$ cat config.mk
export PLATFORM = ihp-sg13g2
export DESIGN_NAME = muldiv_unit
export DESIGN_NICKNAME = d
export VERILOG_FILES = /design/src/rtl/muldiv_unit.sv
export SDC_FILE = /design/constraint.sdc
export NUM_CORES = 1
export LEC_CHECK = 0
export BUFFER_PORTS_ARGS = -buffer_cell sg13g2_buf_2
export CAP_MARGIN = 40
export CORE_MARGIN = 20
export CORE_UTILIZATION = 30
export CTS_BUF_LIST = sg13g2_buf_4 sg13g2_buf_8 sg13g2_buf_16
export CTS_CLUSTER_DIAMETER = 100
export DETAILED_ROUTE_END_ITERATION = 8
export PLACE_DENSITY = 0.51
export SYNTH_ARGS = -nofsm -noshare
export SYNTH_HDL_FRONTEND = slang
export SYNTH_SLANG_ARGS = --single-unit
$ cat constraint.sdc
create_clock -name i_clk -period 3.8 [get_ports i_clk]
set_clock_uncertainty 0.1 [all_clocks]
set_input_delay 0.38 -clock i_clk [delete_from_list [all_inputs] [get_ports i_clk]]
set_output_delay 0.38 -clock i_clk [all_outputs]
set_load 0.005 [all_outputs]
$ cat src/rtl/muldiv_unit.sv
// Iterative RV32M multiply/divide unit: shift-add multiply, restoring divide, one bit per cycle.
// Latency: accept in cycle 0, XLEN CALC cycles, result valid from cycle XLEN+1 (cycle 1 for special cases).
// Backpressure: result held in DONE until result_ready; start_ready low whenever not IDLE or killed.
module muldiv_unit #(
  parameter int XLEN = 32
) (
  input  logic            i_clk,
  input  logic            i_rst,
  input  logic            i_start_valid,
  output logic            o_start_ready,
  input  logic [2:0]      i_op,
  input  logic [XLEN-1:0] i_a,
  input  logic [XLEN-1:0] i_b,
  input  logic            i_kill,
  output logic            o_result_valid,
  input  logic            i_result_ready,
  output logic [XLEN-1:0] o_result,
  output logic            o_busy
);

  localparam int CW = $clog2(XLEN);

  typedef enum logic [1:0] {S_IDLE, S_CALC, S_DONE} state_t;

  state_t            r_state;
  state_t            w_next;
  logic [CW-1:0]     r_cnt;
  logic [2:0]        r_op;
  logic              r_neg_q;     // product / quotient must be negated at finish
  logic              r_neg_r;     // remainder takes the dividend's sign
  logic [XLEN-1:0]   r_opnd;      // multiplicand (mul) or divisor (div) magnitude
  logic [2*XLEN-1:0] r_acc;       // {partial product, multiplier} or {remainder, quotient}
  logic [XLEN-1:0]   r_result;

  logic              w_accept;
  logic              w_a_signed;
  logic              w_b_signed;
  logic              w_a_neg;
  logic              w_b_neg;
  logic [XLEN-1:0]   w_a_mag;
  logic [XLEN-1:0]   w_b_mag;
  logic              w_special;
  logic [XLEN-1:0]   w_special_res;

  logic [XLEN:0]     w_mul_sum;
  logic [2*XLEN-1:0] w_mul_step;
  logic [XLEN:0]     w_div_top;
  logic              w_div_ge;
  logic [XLEN-1:0]   w_div_diff;
  logic [XLEN-1:0]   w_div_rem;
  logic [2*XLEN-1:0] w_div_step;
  logic [2*XLEN-1:0] w_step;
  logic [2*XLEN-1:0] w_prod;
  logic [XLEN-1:0]   w_quot_mag;
  logic [XLEN-1:0]   w_rem_mag;
  logic [XLEN-1:0]   w_quot;
  logic [XLEN-1:0]   w_rem;
  logic [XLEN-1:0]   w_final;

  assign w_accept = (r_state == S_IDLE) && !i_kill && i_start_valid;

  // Only MULHU/DIVU/REMU (x11, 101, 111) treat a as unsigned; MULHSU additionally treats b as unsigned.
  assign w_a_signed = !(i_op[0] && (i_op[1] || i_op[2]));
  assign w_b_signed = w_a_signed && (i_op != 3'b010);
  assign w_a_neg    = w_a_signed && i_a[XLEN-1];
  assign w_b_neg    = w_b_signed && i_b[XLEN-1];
  assign w_a_mag    = w_a_neg ? (~i_a + 1'b1) : i_a;
  assign w_b_mag    = w_b_neg ? (~i_b + 1'b1) : i_b;

  // Divide-by-zero and signed overflow resolve at accept without iterating
  always_comb begin
    w_special     = 1'b0;
    w_special_res = '0;
    if (i_op[2]) begin
      if (i_b == '0) begin
        w_special     = 1'b1;
        w_special_res = i_op[1] ? i_a : '1;
      end else if (!i_op[0] && (i_a == {1'b1, {(XLEN-1){1'b0}}}) && (i_b == '1)) begin
        w_special     = 1'b1;
        w_special_res = i_op[1] ? '0 : i_a;
      end
    end
  end

  // Multiply step: conditionally add multiplicand to the upper half, then shift the whole pair right
  assign w_mul_sum  = {1'b0, r_acc[2*XLEN-1:XLEN]} + (r_acc[0] ? {1'b0, r_opnd} : '0);
  assign w_mul_step = {w_mul_sum, r_acc[XLEN-1:1]};

  // Divide step: shift remainder left taking the next dividend bit, subtract divisor if it fits
  assign w_div_top  = r_acc[2*XLEN-1:XLEN-1];
  assign w_div_ge   = w_div_top >= {1'b0, r_opnd};
  assign w_div_diff = w_div_top[XLEN-1:0] - r_opnd;
  assign w_div_rem  = w_div_ge ? w_div_diff : w_div_top[XLEN-1:0];
  assign w_div_step = {w_div_rem, r_acc[XLEN-2:0], w_div_ge};

  assign w_step = r_op[2] ? w_div_step : w_mul_step;

  // Sign fix-up and result selection applied to the final step's output
  assign w_prod     = r_neg_q ? (~w_step + 1'b1) : w_step;
  assign w_quot_mag = w_step[XLEN-1:0];
  assign w_rem_mag  = w_step[2*XLEN-1:XLEN];
  assign w_quot     = r_neg_q ? (~w_quot_mag + 1'b1) : w_quot_mag;
  assign w_rem      = r_neg_r ? (~w_rem_mag + 1'b1) : w_rem_mag;

  // Pick the result field for the latched opcode
  always_comb begin
    w_final = '0;
    case (r_op)
      3'b000:                 w_final = w_prod[XLEN-1:0];
      3'b001, 3'b010, 3'b011: w_final = w_prod[2*XLEN-1:XLEN];
      3'b100, 3'b101:         w_final = w_quot;
      default:                w_final = w_rem;
    endcase
  end

  // State register
  always_ff @(posedge i_clk or posedge i_rst) begin
    if (i_rst) r_state <= S_IDLE;
    else       r_state <= w_next;
  end

  // Next state and handshake outputs; kill beats a simultaneous result handshake
  always_comb begin
    w_next         = r_state;
    o_start_ready  = 1'b0;
    o_result_valid = 1'b0;
    o_busy         = 1'b1;
    case (r_state)
      S_IDLE: begin
        o_busy        = 1'b0;
        o_start_ready = !i_kill;
        if (w_accept) w_next = w_special ? S_DONE : S_CALC;
      end
      S_CALC: begin
        if (i_kill)              w_next = S_IDLE;
        else if (r_cnt == '0)    w_next = S_DONE;
      end
      S_DONE: begin
        o_result_valid = 1'b1;
        if (i_kill || i_result_ready) w_next = S_IDLE;
      end
      default: w_next = S_IDLE;
    endcase
  end

  // Datapath: latch operands on accept, iterate in CALC, register the result on the last step
  always_ff @(posedge i_clk or posedge i_rst) begin
    if (i_rst) begin
      r_cnt    <= '0;
      r_op     <= '0;
      r_neg_q  <= 1'b0;
      r_neg_r  <= 1'b0;
      r_opnd   <= '0;
      r_acc    <= '0;
      r_result <= '0;
    end else if (w_accept) begin
      r_cnt   <= CW'(XLEN-1);
      r_op    <= i_op;
      r_neg_q <= w_a_neg ^ w_b_neg;
      r_neg_r <= w_a_neg;
      if (i_op[2]) begin
        r_opnd <= w_b_mag;
        r_acc  <= {{XLEN{1'b0}}, w_a_mag};
      end else begin
        r_opnd <= w_a_mag;
        r_acc  <= {{XLEN{1'b0}}, w_b_mag};
      end
      if (w_special) r_result <= w_special_res;
    end else if ((r_state == S_CALC) && !i_kill) begin
      r_acc <= w_step;
      r_cnt <= r_cnt - 1'b1;
      if (r_cnt == '0) r_result <= w_final;
    end
  end

  assign o_result = r_result;

endmodule
== After elaboration in Yosys (flattened, before gate mapping) ==
Index checks and enable logic that the tools add are counted.
W data, S select, Z words.
Storage, ports and cells
  bits of input ports: 72
  latch bits: 0
  register bits: 140
  output and inout port bits: 35
  RAM bits: 0
  memories kept: 0
  memory bits (read-only): 0
Operators by class
  equality and inequality tests: 14
  $lt $le $gt $ge: 1
  shift-type cells: 0
  multiplexer cells: 36
  divide/modulo/power cells: 0
  reduce and logical (&&, ||, !) cells: 24
  bitwise logic cells: 6
  $add $sub $neg: 8
  multiply operators: 0
Operators with widths (count)
  $mux W32: 17
  $mux W64: 4
  $add A32 B1 Y32 const B: 4
  $not A32 Y32: 4
  $pmux W32 S3: 1
  $add A64 B1 Y64 const B: 1
  $eq A32 B32 Y1 const B: 2
  $not A64 Y64: 1
  $add A32 B32 Y33: 1
  $ge A33 B32 Y1: 1
  $logic_not A32 Y1: 1
  $sub A32 B32 Y32: 1
  $mux W2: 5
  $mux W5: 2
  $logic_and A1 B1 Y1: 9
  $eq A3 B2 Y1 const B: 2
  $eq A3 B3 Y1 const B: 2
  $mux W1: 6
  $pmux W2 S3: 1
  $reduce_and A3 Y1: 2
  $logic_not A5 Y1: 1
  $sub A5 B1 Y5 const B: 1
  $ne A2 B2 Y1 const B: 2
  $reduce_bool A2 Y1: 2
  13 further kinds: 16

== Logic depth before layout (Yosys ltp) ==
Gate-level depths: netlist of run 1.
  depth in word-level cells: 10
  depth in mapped cells: 27

== Worst setup path after synthesis of run 1 ==
OpenSTA, ideal clock, no wires.
  path type: reg-to-reg
  start: register r_acc[44]
  end: register r_result[31], in the netlist o_result[31]
  stages on the path, launching flop included: 25
  data required time: 3573 ps
  slack: 715 ps
  arrival time: 2858 ps
  cell sequence: dfrbpq_1 > buf_8 > xor2_1 > nor4_2 > and4_1 > and3_1 > buf_8 > a221oi_1 > buf_4 > a221oi_1 > buf_2 > buf_8 > nand2_1 > a221oi_1 > buf_2 > and3_1 > nand4_1 > buf_4 > or3_1 > buf_2 > or4_1 > buf_1 > mux2_1 > a22oi_1 > a22oi_1
Between the ends
  word-level cells in the longest chain between the ends: 10
Ends and longest elaborated chain
  start: declaration: line 32  | logic [2*XLEN-1:0] r_acc;
  start signal: assignment: line 163  | r_acc <= {{XLEN{1'b0}}, w_a_mag};
  start signal: assignment: line 166  | r_acc <= {{XLEN{1'b0}}, w_b_mag};
  start signal: assignment: line 170  | r_acc <= w_step;
  $sub A32 B32 Y32 / $ge A33 B32 Y1 (equally long branches): line 92, 91
  $mux W32: line 93  | assign w_div_rem = w_div_ge ? w_div_diff : w_div_top[XLEN-1:0];
  $mux W64 *: line 96  | assign w_step = r_op[2] ? w_div_step : w_mul_step;
  $not A64 Y64 / $not A32 Y32 (equally long branches): line 99, 103
  $add A64 B1 Y64 / $add A32 B1 Y32 (equally long branches): line 99, 103
  $mux W64 / $mux W32 (equally long branches): line 99, 103
  $pmux W32 S3 *: line 108  | case (r_op)
  $mux W32 *: line 172  | if (r_cnt == '0) r_result <= w_final;
  $mux W32 *: line 169  | end else if ((r_state == S_CALC) && !i_kill) begin
  $mux W32 *: line 156  | end else if (w_accept) begin
  end signal: assignment: line 168  | if (w_special) r_result <= w_special_res;
  end signal: assignment: line 172
  end: declaration: line 33  | logic [XLEN-1:0] r_result;
Mark *: on every way between the ends. The rest lies on a longest branch, timed or not. The select of a mux whose other input is x is not followed.
A chain may end at the register's enable or synchronous reset.

== Worst setup path after layout of run 1 ==
  start: register r_acc[40]
  end: register r_result[22], in the netlist o_result[22]
Same word-level chain as after synthesis.

==> results of run 1 <==
## cells in the mapped netlist (4+ instances only)
library cell and instances:
o21ai_1 278, nand2_1 264, nor2_1 245, buf_1 225, a21oi_1 190, dfrbpq_1 140, xnor2_1 129, nand3_1 104
a22oi_1 99, buf_2 93, inv_1 83, mux2_1 83, nor3_1 83, a221oi_1 77, xor2_1 74, nand2b_1 73
nor2b_1 70, and2_1 66, nand4_1 50, or2_1 48, a21o_1 42, buf_4 41, nor4_1 34, and3_1 26
or3_1 26, or4_1 19, and4_1 18, buf_8 15, nand3b_1 12, nor4_2 10, a21oi_2 8, nor2b_2 4
## metrics by stage
step | power (mW) | setup TNS (ns) | worst slack [ns] | std cells | area, um^2
global placement | 8.94 | 0 | 0.196 | 2812 | 32700
detailed placement | 8.99 | 0 | 0.139 | 2812 | 32700
floorplan | 7.50 | 0 | 0.715 | 2739 | 32700
finish | 11.7 | 0 | 0.175 | 2886 | 35100
CTS | 11.6 | 0 | 0.196 | 2873 | 35000
global route | 12.4 | -0.0494 | -0.0276 | 2886 | 35100
## worst max-delay path: stages, from the launching register on
cell and delay, ns:
dfrbpq_1 0.29, nor2b_1 0.14, nor4_2 0.18, and2_1 0.18, a21o_1 0.19, a221oi_1 0.14, a221oi_1 0.24, buf_4 0.18
buf_1 0.16, nand4_1 0.17, nand3_1 0.11, nand3_1 0.22, or4_1 0.34, nor3_1 0.24, a21oi_1 0.13, xor2_1 0.11
a221oi_1 0.25, a21oi_1 0.12
## cell families after synthesis
family,after synthesis,share of synthesized area (%)
XOR/XNOR,203,9.00
AND/OR/NAND/NOR,1159,31.6
AO/OA/AOI/OAI,694,21.7
multiplexers,83,4.60
buffers and inverters,460,12.1
flip-flops,140,21.0
## layer usage
metal	up-vias	share of wire, %	wire length (um)	track usage [%]
Metal1	9792	-	-	-
Metal2	9871	48	49100	22.6
Metal3	857	46	46400	15.3
Metal4	10	6.2	6320	0.334
Metal5	-	0.13	130	0.0297
## where the power goes
group	total, mW	internal, mW	switching (mW)
clock network	2.58	1.88	0.699
logic	6.29	2.24	4.05
registers	2.87	2.52	0.349
total	11.7	6.64	5.10
## worst max-delay path by stage
stage / from / to / slack (ns) / depth (start not counted)
after floorplan: r_acc[44]$_DFFE_PP0P_ / o_result[31]$_DFFE_PP0P_ / 0.71 / 24
after global placement: i_b[0] / o_result[8]$_DFFE_PP0P_ / 0.20 / 16
after detailed placement: i_b[0] / o_result[9]$_DFFE_PP0P_ / 0.14 / 16
after CTS: r_opnd[23]$_DFFE_PP0P_ / o_result[17]$_DFFE_PP0P_ / 0.20 / 17
after global routing: r_opnd[23]$_DFFE_PP0P_ / o_result[30]$_DFFE_PP0P_ / -0.03 / 18
final: r_acc[40]$_DFFE_PP0P_ / o_result[22]$_DFFE_PP0P_ / 0.18 / 17
## area by class of cell
class | instances | area share, %
clock inverters | 12 | 0.186
repair buffers | 462 | 10.3
flip-flops and latches | 140 | 19.5
clock buffers | 49 | 6.32
multi-input cells | 2139 | 62.4
inverters | 84 | 1.31
## registers in the layout (all words and copies together) (netlist names)
name / count
r_neg_r: 1
r_op: 3
r_acc: 64
r_opnd: 32
r_neg_q: 1
o_result: 32
r_cnt: 5
r_state: 2
## what timing repair did
item / in CTS / in global routing
endpoints found under the setup margin: 0 / 8
hold endpoints to repair: 0 / 0
setup buffers: 0 / 13
gates resized for setup: 0 / 6
## layout by cell type (no fill, tap or decap), types with 12 or more instances in the layout
cell type and count:
nand2b_1 73, buf_2 124, xor2_1 74, nor3_1 81, buf_16 49, or3_1 26, a22oi_1 99, a21o_1 42
nand4_1 50, o21ai_1 278, buf_1 333, a221oi_1 77, nor2b_1 70, mux2_1 83, nand3b_1 12, a21oi_1 190
nand2_1 264, and4_1 17, nor2_1 245, or2_1 48, or4_1 19, nand3_1 104, and3_1 26, nor4_1 34
inv_1 95, and2_1 66, dfrbpq_1 140, xnor2_1 129
==> report_table.html, run 1 <==
<table>
<tr><th>Metric</th><th>Value</th></tr>
<tr><th colspan="2">Run status</th></tr>
<tr><td>Outcome</td><td>finished, violations left</td></tr>
<tr><td>Violated checks</td><td>max-fanout violations</td></tr>
<tr><th colspan="2">Worst setup path</th></tr>
<tr><td>End of the worst register-to-register path</td><td>o_result[22]$_DFFE_PP0P_</td></tr>
<tr><td>Kind of launch point of the worst setup path</td><td>flip-flop</td></tr>
<tr><td>Peak fanout along the critical path</td><td>8</td></tr>
<tr><td>Critical path data arrival time</td><td>between 3 and 4 ns</td></tr>
<tr><td>Origin of the critical flop-to-flop path</td><td>r_acc[40]$_DFFE_PP0P_</td></tr>
<tr><td>Category of the worst setup path capture point</td><td>flip-flop</td></tr>
<tr><td>Startpoint-to-endpoint class of the critical path</td><td>flip-flop to flip-flop</td></tr>
<tr><td>Required time of the critical path</td><td>around 3.9 ns</td></tr>
<tr><td>FF-to-FF setup slack</td><td>roughly 0.18 ns</td></tr>
<tr><td>Number of cells on the worst reg-to-reg path</td><td>17</td></tr>
<tr><th colspan="2">Synth</th></tr>
<tr><td>Mean instance size in the synthesized netlist</td><td>roughly 12 um^2</td></tr>
<tr><td>Post-synthesis net count</td><td>2811</td></tr>
<tr><td>Warnings, synthesis</td><td>1</td></tr>
<tr><td>Primary flip-flop cell chosen by synthesis mapping</td><td>dfrbpq_1</td></tr>
<tr><td>Register area share after synthesis</td><td>21.0%</td></tr>
<tr><td>Top post-synthesis cells by area</td><td>dfrbpq_1 (21%), o21ai_1 (7.7%), nand2_1 (5.9%)</td></tr>
<tr><td>Largest area contributor in the netlist</td><td>dfrbpq_1</td></tr>
<tr><td>Cell count after synthesis</td><td>between 2000 and 3000</td></tr>
<tr><td>Syn Std Cell Area</td><td>roughly 0.033 mm^2</td></tr>
<tr><td>Post-synthesis cell type count</td><td>39</td></tr>
<tr><td>Synth top area share</td><td>between 20% and 30%</td></tr>
<tr><td>Post-synthesis register bit count</td><td>140</td></tr>
<tr><th colspan="2">Global routing</th></tr>
<tr><td>Final global-route overflow total</td><td>0</td></tr>
<tr><td>Number of global-route vias before repair</td><td>19711</td></tr>
<tr><td>Pin count of the biggest net entering global routing</td><td>17</td></tr>
<tr><td>Global-route wire length before repair</td><td>between 100000 and 150000 um</td></tr>
<tr><td>Overall routing resource usage</td><td>under 10%</td></tr>
<tr><td>Number of antenna violations at the first check in global routing</td><td>0</td></tr>
<tr><th colspan="2">Timing</th></tr>
<tr><td>Fin. Hold Viols</td><td>0</td></tr>
<tr><td>Period Utilization, post-route</td><td>95.4%</td></tr>
<tr><td>Relative max-transition margin</td><td>82.4%</td></tr>
<tr><td>Setup repair after global routing missed its margin</td><td>true</td></tr>
<tr><td>FMAX</td><td>around 280 MHz</td></tr>
<tr><td>Max-fanout violation count</td><td>1</td></tr>
<tr><td>Count of final setup violators</td><td>0</td></tr>
<tr><td>Least-Margin Pin Slew</td><td>between 0.4 and 0.5 ns</td></tr>
<tr><td>Slew Limit Fails</td><td>0</td></tr>
<tr><td>Min Clock Period, post-route</td><td>3.62 ns</td></tr>
<tr><td>Final worst hold slack</td><td>a little under 0.2 ns</td></tr>
<tr><th colspan="2">Routing</th></tr>
<tr><td>Length of the first detailed-routing pass in iterations</td><td>5</td></tr>
<tr><td>Initial detailed-routing violation count</td><td>between 1500 and 2000</td></tr>
<tr><td>Routed Wire Length</td><td>roughly 100000 um</td></tr>
<tr><td>Drt wl/cell</td><td>35.3 um</td></tr>
<tr><td>Count of unresolved DRC violations after routing</td><td>0</td></tr>
<tr><td>Via density per instance</td><td>7.11</td></tr>
<tr><td>Number of nets with antenna violations after routing</td><td>0</td></tr>
<tr><td>Routed via count</td><td>around 20000</td></tr>
<tr><th colspan="2">Floorplanning</th></tr>
<tr><td>X dimension of the die</td><td>roughly 370 um</td></tr>
<tr><td>Area enclosed by the die boundary</td><td>0.137 mm^2</td></tr>
<tr><td>Number of well taps</td><td>0</td></tr>
<tr><td>Initial core utilization</td><td>30.5%</td></tr>
<tr><td>Count of standard-cell rows</td><td>86</td></tr>
<tr><td>Area of the placeable core</td><td>0.107 mm^2</td></tr>
<tr><td>Die extent in y</td><td>~370 um</td></tr>
<tr><td>Number of top-level pins</td><td>107</td></tr>
<tr><th colspan="2">CTS</th></tr>
<tr><td>TritonCTS clock tree</td><td>built</td></tr>
<tr><td>Clock latency on the worst-skew pair</td><td>~0.3 ns</td></tr>
<tr><td>Number of buffers inserted during clock tree synthesis</td><td>49</td></tr>
<tr><td>Reg clk slew, reported paths</td><td>roughly 0.02 ns</td></tr>
<tr><td>CTS root buf</td><td>buf_16</td></tr>
<tr><td>Number of buffers added to fix hold violations after cts</td><td>0</td></tr>
<tr><td>CTS H-tree depth</td><td>5</td></tr>
<tr><td>Number of clock sinks</td><td>140</td></tr>
<tr><td>Maximum clock path buffer count</td><td>3</td></tr>
<tr><th colspan="2">Min path</th></tr>
<tr><td>Min-Delay Path Class</td><td>flip-flop to flip-flop</td></tr>
<tr><td>Hold path cells</td><td>2</td></tr>
<tr><td>Startpoint of the worst hold path</td><td>o_result[25]$_DFFE_PP0P_</td></tr>
<tr><td>Destination of the worst hold path</td><td>o_result[25]$_DFFE_PP0P_</td></tr>
<tr><th colspan="2">Place</th></tr>
<tr><td>Final weighted congestion in routability-driven placement</td><td>~0.57</td></tr>
<tr><td>Count of buffers from port buffering</td><td>around 110</td></tr>
<tr><td>Detailed placer's ending HPWL</td><td>approximately 86000 um</td></tr>
<tr><th colspan="2">Final layout</th></tr>
<tr><td>Area of the multi-input gates</td><td>~0.022 mm^2</td></tr>
<tr><td>Antenna diode count</td><td>0</td></tr>
<tr><td>Layout filler cell count</td><td>about 7400</td></tr>
<tr><td>Final-stage net count</td><td>~3000</td></tr>
<tr><td>Share of cells above drive strength 1</td><td>under 10%</td></tr>
<tr><td>Layout-stage area growth over the synthesis result</td><td>7.37%</td></tr>
<tr><td>Combined flip-flop and latch cell area</td><td>roughly 0.0069 mm^2</td></tr>
<tr><td>Post-route core utilization</td><td>32.8%</td></tr>
<tr><th colspan="2">Power and ir drop</th></tr>
<tr><td>Peak supply drop</td><td>about 9900 uV</td></tr>
<tr><td>P per Cell Area</td><td>334 mW/mm^2</td></tr>
<tr><td>Leakage Power</td><td>roughly 4600 nW</td></tr>
<tr><th colspan="2">Flow run</th></tr>
<tr><td>Max-cap violations</td><td>0</td></tr>
</table>
(Power assumes the default switching activity.)
==> inputs of run 2 (changes only) <==
--- a/config.mk
+++ b/config.mk
@@ -12,7 +12,7 @@
 export CTS_BUF_LIST = sg13g2_buf_4 sg13g2_buf_8 sg13g2_buf_16
 export CTS_CLUSTER_DIAMETER = 100
 export DETAILED_ROUTE_END_ITERATION = 8
-export PLACE_DENSITY = 0.51
+export PLACE_DENSITY_LB_ADDON = 0.25
 export SYNTH_ARGS = -nofsm -noshare
 export SYNTH_HDL_FRONTEND = slang
 export SYNTH_SLANG_ARGS = --single-unit
==> report_table.html, run 2 (synthesis gave the netlist of run 1 again) <==
<table>
<tr><th>Metric</th><th>Value</th></tr>
<tr><th colspan="2">Worst setup path</th></tr>
<tr><td>Required time of the critical path</td><td>3.86 ns</td></tr>
<tr><td>FF-to-FF setup slack</td><td>~0.12 ns</td></tr>
<tr><td>Kind of launch point of the worst setup path</td><td>flip-flop</td></tr>
<tr><td>Category of the worst setup path capture point</td><td>flip-flop</td></tr>
<tr><td>Peak fanout along the critical path</td><td>7</td></tr>
<tr><td>Origin of the critical flop-to-flop path</td><td>r_opnd[10]$_DFFE_PP0P_</td></tr>
<tr><td>Critical path data arrival time</td><td>roughly 3.8 ns</td></tr>
<tr><td>End of the worst register-to-register path</td><td>o_result[11]$_DFFE_PP0P_</td></tr>
<tr><td>Startpoint-to-endpoint class of the critical path</td><td>flip-flop to flip-flop</td></tr>
<tr><td>Number of cells on the worst reg-to-reg path</td><td>19</td></tr>
<tr><th colspan="2">Final layout</th></tr>
<tr><td>Combined flip-flop and latch cell area</td><td>between 0.006 and 0.007 mm^2</td></tr>
<tr><td>Post-route core utilization</td><td>32.8%</td></tr>
<tr><td>Register with the most flip-flops</td><td>r_acc</td></tr>
<tr><td>Final non-filler cell area</td><td>around 0.035 mm^2</td></tr>
<tr><td>Antenna diode count</td><td>0</td></tr>
<tr><td>Share of cells above drive strength 1</td><td>between 7 and 8%</td></tr>
<tr><td>Max FFs per register</td><td>64</td></tr>
<tr><td>Commonest cells after routing, fill and taps aside</td><td>buf_1 (328), o21ai_1 (278), nand2_1 (264)</td></tr>
<tr><td>Most frequent standard cell in the layout excluding fill and tap cells</td><td>buf_1</td></tr>
<tr><td>Layout-stage area growth over the synthesis result</td><td>7.42%</td></tr>
<tr><td>Area of the multi-input gates</td><td>0.0219 mm^2</td></tr>
<tr><td>Layout filler cell count</td><td>~7400</td></tr>
<tr><td>Final-stage net count</td><td>just under 3000</td></tr>
<tr><th colspan="2">Global routing</th></tr>
<tr><td>Overall routing resource usage</td><td>9.06%</td></tr>
<tr><td>Final global-route overflow total</td><td>0</td></tr>
<tr><td>Number of global-route vias before repair</td><td>19642</td></tr>
<tr><td>Number of antenna violations at the first check in global routing</td><td>0</td></tr>
<tr><td>Global-route wire length before repair</td><td>144000 um</td></tr>
<tr><td>Pin count of the biggest net entering global routing</td><td>17</td></tr>
<tr><th colspan="2">Floorplanning</th></tr>
<tr><td>X dimension of the die</td><td>about 370 um</td></tr>
<tr><td>Area enclosed by the die boundary</td><td>approximately 0.14 mm^2</td></tr>
<tr><td>Area of the placeable core</td><td>between 0.1 and 0.15 mm^2</td></tr>
<tr><td>Number of top-level pins</td><td>between 100 and 150</td></tr>
<tr><td>Number of well taps</td><td>0</td></tr>
<tr><td>Die extent in y</td><td>roughly 370 um</td></tr>
<tr><td>Count of standard-cell rows</td><td>86</td></tr>
<tr><td>Initial core utilization</td><td>30.5%</td></tr>
<tr><th colspan="2">Place</th></tr>
<tr><td>Count of buffers from port buffering</td><td>106</td></tr>
<tr><td>Detailed placer's ending HPWL</td><td>between 80000 and 90000 um</td></tr>
<tr><td>Final weighted congestion in routability-driven placement</td><td>0.538</td></tr>
<tr><td>DP Worst Slack</td><td>-0.108 ns</td></tr>
<tr><td>Cell Area, Placed</td><td>between 0.03 and 0.04 mm^2</td></tr>
<tr><th colspan="2">CTS</th></tr>
<tr><td>Number of buffers inserted during clock tree synthesis</td><td>49</td></tr>
<tr><td>Maximum clock path buffer count</td><td>3</td></tr>
<tr><td>Reg clk slew, reported paths</td><td>0.02 ns</td></tr>
<tr><td>Number of buffers added to fix hold violations after cts</td><td>0</td></tr>
<tr><td>CTS H-tree depth</td><td>5</td></tr>
<tr><td>Clock latency on the worst-skew pair</td><td>0.31 ns</td></tr>
<tr><td>TritonCTS clock tree</td><td>built</td></tr>
<tr><td>Number of clock sinks</td><td>between 100 and 150</td></tr>
<tr><td>CTS root buf</td><td>buf_16</td></tr>
<tr><th colspan="2">Min path</th></tr>
<tr><td>Destination of the worst hold path</td><td>r_state[1]$_DFFE_PP0P_</td></tr>
<tr><td>Hold path cells</td><td>4</td></tr>
<tr><td>Min-Delay Path Class</td><td>primary input to flip-flop</td></tr>
<tr><td>Startpoint of the worst hold path</td><td>i_kill</td></tr>
<tr><th colspan="2">Routing</th></tr>
<tr><td>Initial detailed-routing violation count</td><td>roughly 1300</td></tr>
<tr><td>Drt wl/cell</td><td>33.8 um</td></tr>
<tr><td>Count of unresolved DRC violations after routing</td><td>0</td></tr>
<tr><td>Number of nets with antenna violations after routing</td><td>0</td></tr>
<tr><td>Amount of wire on Metal4 after detailed routing</td><td>slightly above 5000 um</td></tr>
<tr><td>Total routed wire length on the Metal2 layer</td><td>between 40000 and 50000 um</td></tr>
<tr><td>Routed Wire Length</td><td>between 90000 and 100000 um</td></tr>
<tr><td>Length of the first detailed-routing pass in iterations</td><td>5</td></tr>
<tr><td>Routed via count</td><td>about 20000</td></tr>
<tr><td>Via density per instance</td><td>between 6 and 7</td></tr>
<tr><td>Length of routed Metal3 wiring</td><td>around 46000 um</td></tr>
<tr><td>Highest routed metal layer</td><td>Metal5</td></tr>
<tr><th colspan="2">Flow run</th></tr>
<tr><td>Max-cap violations</td><td>0</td></tr>
<tr><th colspan="2">Timing</th></tr>
<tr><td>Relative max-transition margin</td><td>81.0%</td></tr>
<tr><td>Count of final setup violators</td><td>0</td></tr>
<tr><td>Max-fanout violation count</td><td>1</td></tr>
<tr><td>Min Clock Period, post-route</td><td>between 3 and 4 ns</td></tr>
<tr><td>Setup repair after global routing missed its margin</td><td>true</td></tr>
<tr><td>FMAX</td><td>approximately 270 MHz</td></tr>
<tr><td>Slew Limit Fails</td><td>0</td></tr>
<tr><td>PnR worst setup slack</td><td>between 0.1 and 0.15 ns</td></tr>
<tr><td>Least-Margin Pin Slew</td><td>around 0.48 ns</td></tr>
<tr><td>Period Utilization, post-route</td><td>roughly 97%</td></tr>
<tr><td>Fin. Hold Viols</td><td>0</td></tr>
<tr><th colspan="2">Power and ir drop</th></tr>
<tr><td>Leakage Power</td><td>around 4600 nW</td></tr>
<tr><td>P per Cell Area</td><td>between 300 and 400 mW/mm^2</td></tr>
<tr><td>Peak supply drop</td><td>12500 uV</td></tr>
<tr><td>Total power after layout</td><td>roughly 12 mW</td></tr>
<tr><th colspan="2">Run status</th></tr>
<tr><td>Outcome</td><td>finished, violations left</td></tr>
<tr><td>Violated checks</td><td>max-fanout violations</td></tr>
</table>
==> run 2: worst max-delay path by stage <==
| stage | start | end | slack [ns] | cells after the start |
|---|---|---|---|---|
| after floorplan | r_acc[44]$_DFFE_PP0P_ | o_result[31]$_DFFE_PP0P_ | 0.71 | 24 |
| after global placement | i_b[0] | o_result[13]$_DFFE_PP0P_ | -0.11 | 16 |
| after detailed placement | i_b[0] | o_result[13]$_DFFE_PP0P_ | -0.11 | 16 |
| after CTS | r_opnd[24]$_DFFE_PP0P_ | o_result[11]$_DFFE_PP0P_ | 0.02 | 19 |
| after global routing | r_acc[52]$_DFFE_PP0P_ | o_result[11]$_DFFE_PP0P_ | -0.02 | 20 |
| final | r_opnd[10]$_DFFE_PP0P_ | o_result[11]$_DFFE_PP0P_ | 0.12 | 19 |
==> run 2: through the flow <==
stage	cells	setup TNS (ns)	hold WS, ns
5_1_grt	2889	-0.0218	0.131
6_report	2889	0	0.204
3_5_place_dp	2814	-0.593	0.197
2_1_floorplan	2739	0	0.170
3_3_place_gp	2814	-0.572	0.189
4_1_cts	2875	0	0.114
==> run 2: what timing repair did <==
action                     4_1_cts  5_1_grt
resized for setup                0       10
setup buffers                    0       14
setup endpoints to repair        0       27
==> run 2: layout make-up <==
type                       count  share of cell area [%]
clock inverter                12                   0.186
multi-input combinational   2139                    62.3
inverter                      84                    1.31
sequential                   140                    19.5
timing repair buffer         465                    10.4
clock buffer                  49                    6.32
==> run 2: layer usage <==
layer,GRT usage [%],vias up
Metal5,0,-
Metal1,-,9802
Metal2,20.9,9437
Metal4,0.500,8
Metal3,15.4,682
==> run 2: report_power, final <==
group | switching [mW] | total, mW | internal, mW
sequential | 0.338 | 2.86 | 2.52
combinational | 3.98 | 6.23 | 2.25
clock | 0.685 | 2.56 | 1.87
total | 5.00 | 11.6 | 6.64
==> run 2: critical path, stage by stage, from the launching register on <==
cell and delay, ns:
dfrbpq_1 0.23, nor2b_2 0.13, nor4_2 0.22, and2_1 0.20
a21o_1 0.18, a221oi_1 0.13, buf_1 0.15, a221oi_1 0.32
xnor2_1 0.16, mux2_1 0.15, and4_1 0.21, nand4_1 0.17
buf_4 0.15, buf_2 0.10, buf_2 0.12, nor2_1 0.07
a21oi_1 0.09, xnor2_1 0.11, a221oi_1 0.40, a21oi_1 0.14
==> inputs of run 3 (changes only) <==
--- a/config.mk
+++ b/config.mk
@@ -7,7 +7,6 @@
 export LEC_CHECK = 0
 export BUFFER_PORTS_ARGS = -buffer_cell sg13g2_buf_2
 export CAP_MARGIN = 40
-export CORE_MARGIN = 20
 export CORE_UTILIZATION = 30
 export CTS_BUF_LIST = sg13g2_buf_4 sg13g2_buf_8 sg13g2_buf_16
 export CTS_CLUSTER_DIAMETER = 100
==> report_table.html, run 3 (synthesis gave the netlist of run 1 again) <==
<table>
<tr><th>Metric</th><th>Value</th></tr>
<tr><th colspan="2">CTS</th></tr>
<tr><td>Number of buffers inserted during clock tree synthesis</td><td>just under 50</td></tr>
<tr><td>Number of clock sinks</td><td>between 100 and 150</td></tr>
<tr><td>Clock latency on the worst-skew pair</td><td>0.31 ns</td></tr>
<tr><td>Reg clk slew, reported paths</td><td>0.02 ns</td></tr>
<tr><td>TritonCTS clock tree</td><td>built</td></tr>
<tr><td>CTS H-tree depth</td><td>5</td></tr>
<tr><td>Maximum clock path buffer count</td><td>3</td></tr>
<tr><td>CTS root buf</td><td>buf_16</td></tr>
<tr><th colspan="2">Timing</th></tr>
<tr><td>Setup repair after global routing missed its margin</td><td>true</td></tr>
<tr><td>Least-Margin Pin Slew</td><td>approximately 0.53 ns</td></tr>
<tr><td>Final worst hold slack</td><td>between 0.15 and 0.2 ns</td></tr>
<tr><td>Count of final setup violators</td><td>0</td></tr>
<tr><td>PnR worst setup slack</td><td>~0.15 ns</td></tr>
<tr><td>Fin. Hold Viols</td><td>0</td></tr>
<tr><td>Relative max-transition margin</td><td>between 70% and 80%</td></tr>
<tr><td>Period Utilization, post-route</td><td>between 90 and 100%</td></tr>
<tr><td>FMAX</td><td>between 200 and 300 MHz</td></tr>
<tr><td>Max-fanout violation count</td><td>1</td></tr>
<tr><td>Slew Limit Fails</td><td>0</td></tr>
<tr><td>Min Clock Period, post-route</td><td>3.65 ns</td></tr>
<tr><th colspan="2">Min path</th></tr>
<tr><td>Hold path cells</td><td>2</td></tr>
<tr><td>Min-Delay Path Class</td><td>flip-flop to flip-flop</td></tr>
<tr><td>Destination of the worst hold path</td><td>o_result[7]$_DFFE_PP0P_</td></tr>
<tr><td>Startpoint of the worst hold path</td><td>o_result[7]$_DFFE_PP0P_</td></tr>
<tr><th colspan="2">Final layout</th></tr>
<tr><td>Most frequent standard cell in the layout excluding fill and tap cells</td><td>buf_1</td></tr>
<tr><td>Max FFs per register</td><td>64</td></tr>
<tr><td>Antenna diode count</td><td>0</td></tr>
<tr><td>Final-stage net count</td><td>about 3000</td></tr>
<tr><td>Register with the most flip-flops</td><td>r_acc</td></tr>
<tr><td>Commonest cells after routing, fill and taps aside</td><td>buf_1 (314), o21ai_1 (278), nand2_1 (264)</td></tr>
<tr><td>Post-route core utilization</td><td>32.3%</td></tr>
<tr><td>Share of cells above drive strength 1</td><td>between 7 and 8%</td></tr>
<tr><td>Layout-stage area growth over the synthesis result</td><td>7.02%</td></tr>
<tr><td>Layout filler cell count</td><td>approximately 7400</td></tr>
<tr><th colspan="2">Routing</th></tr>
<tr><td>Via density per instance</td><td>7.03</td></tr>
<tr><td>Routed Wire Length</td><td>98000 um</td></tr>
<tr><td>Length of the first detailed-routing pass in iterations</td><td>5</td></tr>
<tr><td>Drt wl/cell</td><td>~34 um</td></tr>
<tr><td>Routed via count</td><td>around 20000</td></tr>
<tr><td>Initial detailed-routing violation count</td><td>around 1300</td></tr>
<tr><td>Count of unresolved DRC violations after routing</td><td>0</td></tr>
<tr><td>Number of nets with antenna violations after routing</td><td>0</td></tr>
<tr><th colspan="2">Floorplanning</th></tr>
<tr><td>Number of well taps</td><td>0</td></tr>
<tr><td>Die extent in y</td><td>about 370 um</td></tr>
<tr><td>Initial core utilization</td><td>30.2%</td></tr>
<tr><td>Number of top-level pins</td><td>about 110</td></tr>
<tr><td>Count of standard-cell rows</td><td>87</td></tr>
<tr><td>X dimension of the die</td><td>roughly 370 um</td></tr>
<tr><td>Area enclosed by the die boundary</td><td>approximately 0.13 mm^2</td></tr>
<tr><td>Area of the placeable core</td><td>0.108 mm^2</td></tr>
<tr><th colspan="2">Global routing</th></tr>
<tr><td>Final global-route overflow total</td><td>0</td></tr>
<tr><td>Pin count of the biggest net entering global routing</td><td>17</td></tr>
<tr><td>Global-route wire length before repair</td><td>between 100000 and 150000 um</td></tr>
<tr><td>Number of antenna violations at the first check in global routing</td><td>0</td></tr>
<tr><td>Number of global-route vias before repair</td><td>between 15000 and 20000</td></tr>
<tr><td>Overall routing resource usage</td><td>under 10%</td></tr>
<tr><th colspan="2">Place</th></tr>
<tr><td>Detailed placer's ending HPWL</td><td>roughly 83000 um</td></tr>
<tr><td>Final weighted congestion in routability-driven placement</td><td>approximately 0.52</td></tr>
<tr><td>DP Worst Slack</td><td>about 0.022 ns</td></tr>
<tr><td>Count of buffers from port buffering</td><td>between 100 and 150</td></tr>
<tr><th colspan="2">Power and ir drop</th></tr>
<tr><td>Leakage Power</td><td>4720 nW</td></tr>
<tr><td>P per Cell Area</td><td>around 330 mW/mm^2</td></tr>
<tr><td>Clock group share of total power</td><td>22.2%</td></tr>
<tr><td>Proportion of power drawn by combinational gates</td><td>a little over half</td></tr>
<tr><td>Sequential share of power</td><td>between 20% and 30%</td></tr>
<tr><td>Peak supply drop</td><td>9610 uV</td></tr>
<tr><td>Internal Power</td><td>6.60 mW</td></tr>
<tr><td>Switching Power</td><td>around 5.0 mW</td></tr>
<tr><td>Switching portion of total power</td><td>a little over two fifths</td></tr>
<tr><th colspan="2">Flow run</th></tr>
<tr><td>Max-cap violations</td><td>0</td></tr>
<tr><th colspan="2">Run status</th></tr>
<tr><td>Violated checks</td><td>max-fanout violations</td></tr>
<tr><td>Outcome</td><td>finished, violations left</td></tr>
<tr><th colspan="2">Worst setup path</th></tr>
<tr><td>End of the worst register-to-register path</td><td>o_result[22]$_DFFE_PP0P_</td></tr>
<tr><td>Required time of the critical path</td><td>around 3.9 ns</td></tr>
<tr><td>Startpoint-to-endpoint class of the critical path</td><td>flip-flop to flip-flop</td></tr>
<tr><td>Number of cells on the worst reg-to-reg path</td><td>17</td></tr>
<tr><td>FF-to-FF setup slack</td><td>~0.15 ns</td></tr>
<tr><td>Origin of the critical flop-to-flop path</td><td>r_acc[36]$_DFFE_PP0P_</td></tr>
<tr><td>Peak fanout along the critical path</td><td>8</td></tr>
<tr><td>Category of the worst setup path capture point</td><td>flip-flop</td></tr>
<tr><td>Critical path data arrival time</td><td>3.72 ns</td></tr>
<tr><td>Kind of launch point of the worst setup path</td><td>flip-flop</td></tr>
</table>
## run 3: per-layer routing
metal / GRT usage (%) / routed length [um] / vias up / part of all wire (%)
Metal1: - / - / 9785 / -
Metal4: 0.243 / 5060 / 25 / 5.2
Metal2: 22.1 / 47100 / 9600 / 48
Metal3: 15.7 / 45600 / 770 / 47
Metal5: 0 / 184 / - / 0.19
## run 3: worst max-delay path by stage
stage | from | end | slack (ns) | cells after the start
floorplan | r_acc[44]$_DFFE_PP0P_ | o_result[31]$_DFFE_PP0P_ | 0.71 | 24
global placement | i_b[0] | o_result[9]$_DFFE_PP0P_ | 0.11 | 15
detailed placement | i_b[0] | o_result[9]$_DFFE_PP0P_ | 0.02 | 15
CTS | r_opnd[27]$_DFFE_PP0P_ | o_result[19]$_DFFE_PP0P_ | 0.15 | 18
global route | r_acc[53]$_DFFE_PP0P_ | o_result[27]$_DFFE_PP0P_ | -0.02 | 19
finish | r_acc[36]$_DFFE_PP0P_ | o_result[22]$_DFFE_PP0P_ | 0.15 | 17
## run 3: critical path, cell delays in order (launching register included)
cell,delay [ns]
dfrbpq_1,0.26
buf_1,0.20
nand2_1,0.10
a221oi_1,0.26
nand3_1,0.23
nor4_2,0.26
buf_1,0.20
o21ai_1,0.10
a221oi_1,0.25
a221oi_1,0.19
and2_1,0.17
or4_1,0.33
nor3_1,0.17
buf_2,0.14
a21oi_1,0.12
xor2_1,0.12
a221oi_1,0.22
a21oi_1,0.10
## run 3: stage by stage
| stage | cell area (um^2) | power [mW] | TNS [ns] | cells |
|---|---|---|---|---|
| 2_1_floorplan | 32700 | 7.50 | 0 | 2739 |
| 3_3_place_gp | 32700 | 8.80 | 0 | 2806 |
| 3_5_place_dp | 32700 | 8.85 | 0 | 2806 |
| 4_1_cts | 35000 | 11.4 | 0 | 2867 |
| 5_1_grt | 35000 | 12.3 | -0.0160 | 2872 |
| 6_report | 35000 | 11.6 | 0 | 2872 |
## run 3: power groups by stage
stage	clock network [mW]	logic (mW)	registers, mW
after global routing	2.65	6.67	2.93
after detailed placement	0	5.97	2.89
after floorplan	0	4.87	2.63
after CTS	2.56	6.01	2.87
after global placement	0	5.92	2.88
final	2.56	6.12	2.88
## run 3: timing repair
action                                 CTS  global route
hold buffers                             0             0
setup endpoints to repair                0            15
setup buffers                            0             5
endpoints found under the hold margin    0             0
gates resized for setup                  0             1
## run 3: area by class of cell
type	count	area (um^2)	share of cell area, %
multi-input combinational	2139	21900	62.5
clock inverter	12	65.3	0.186
sequential	140	6860	19.6
clock buffer	49	2220	6.35
inverter	84	459	1.31
timing repair buffer	448	3530	10.1
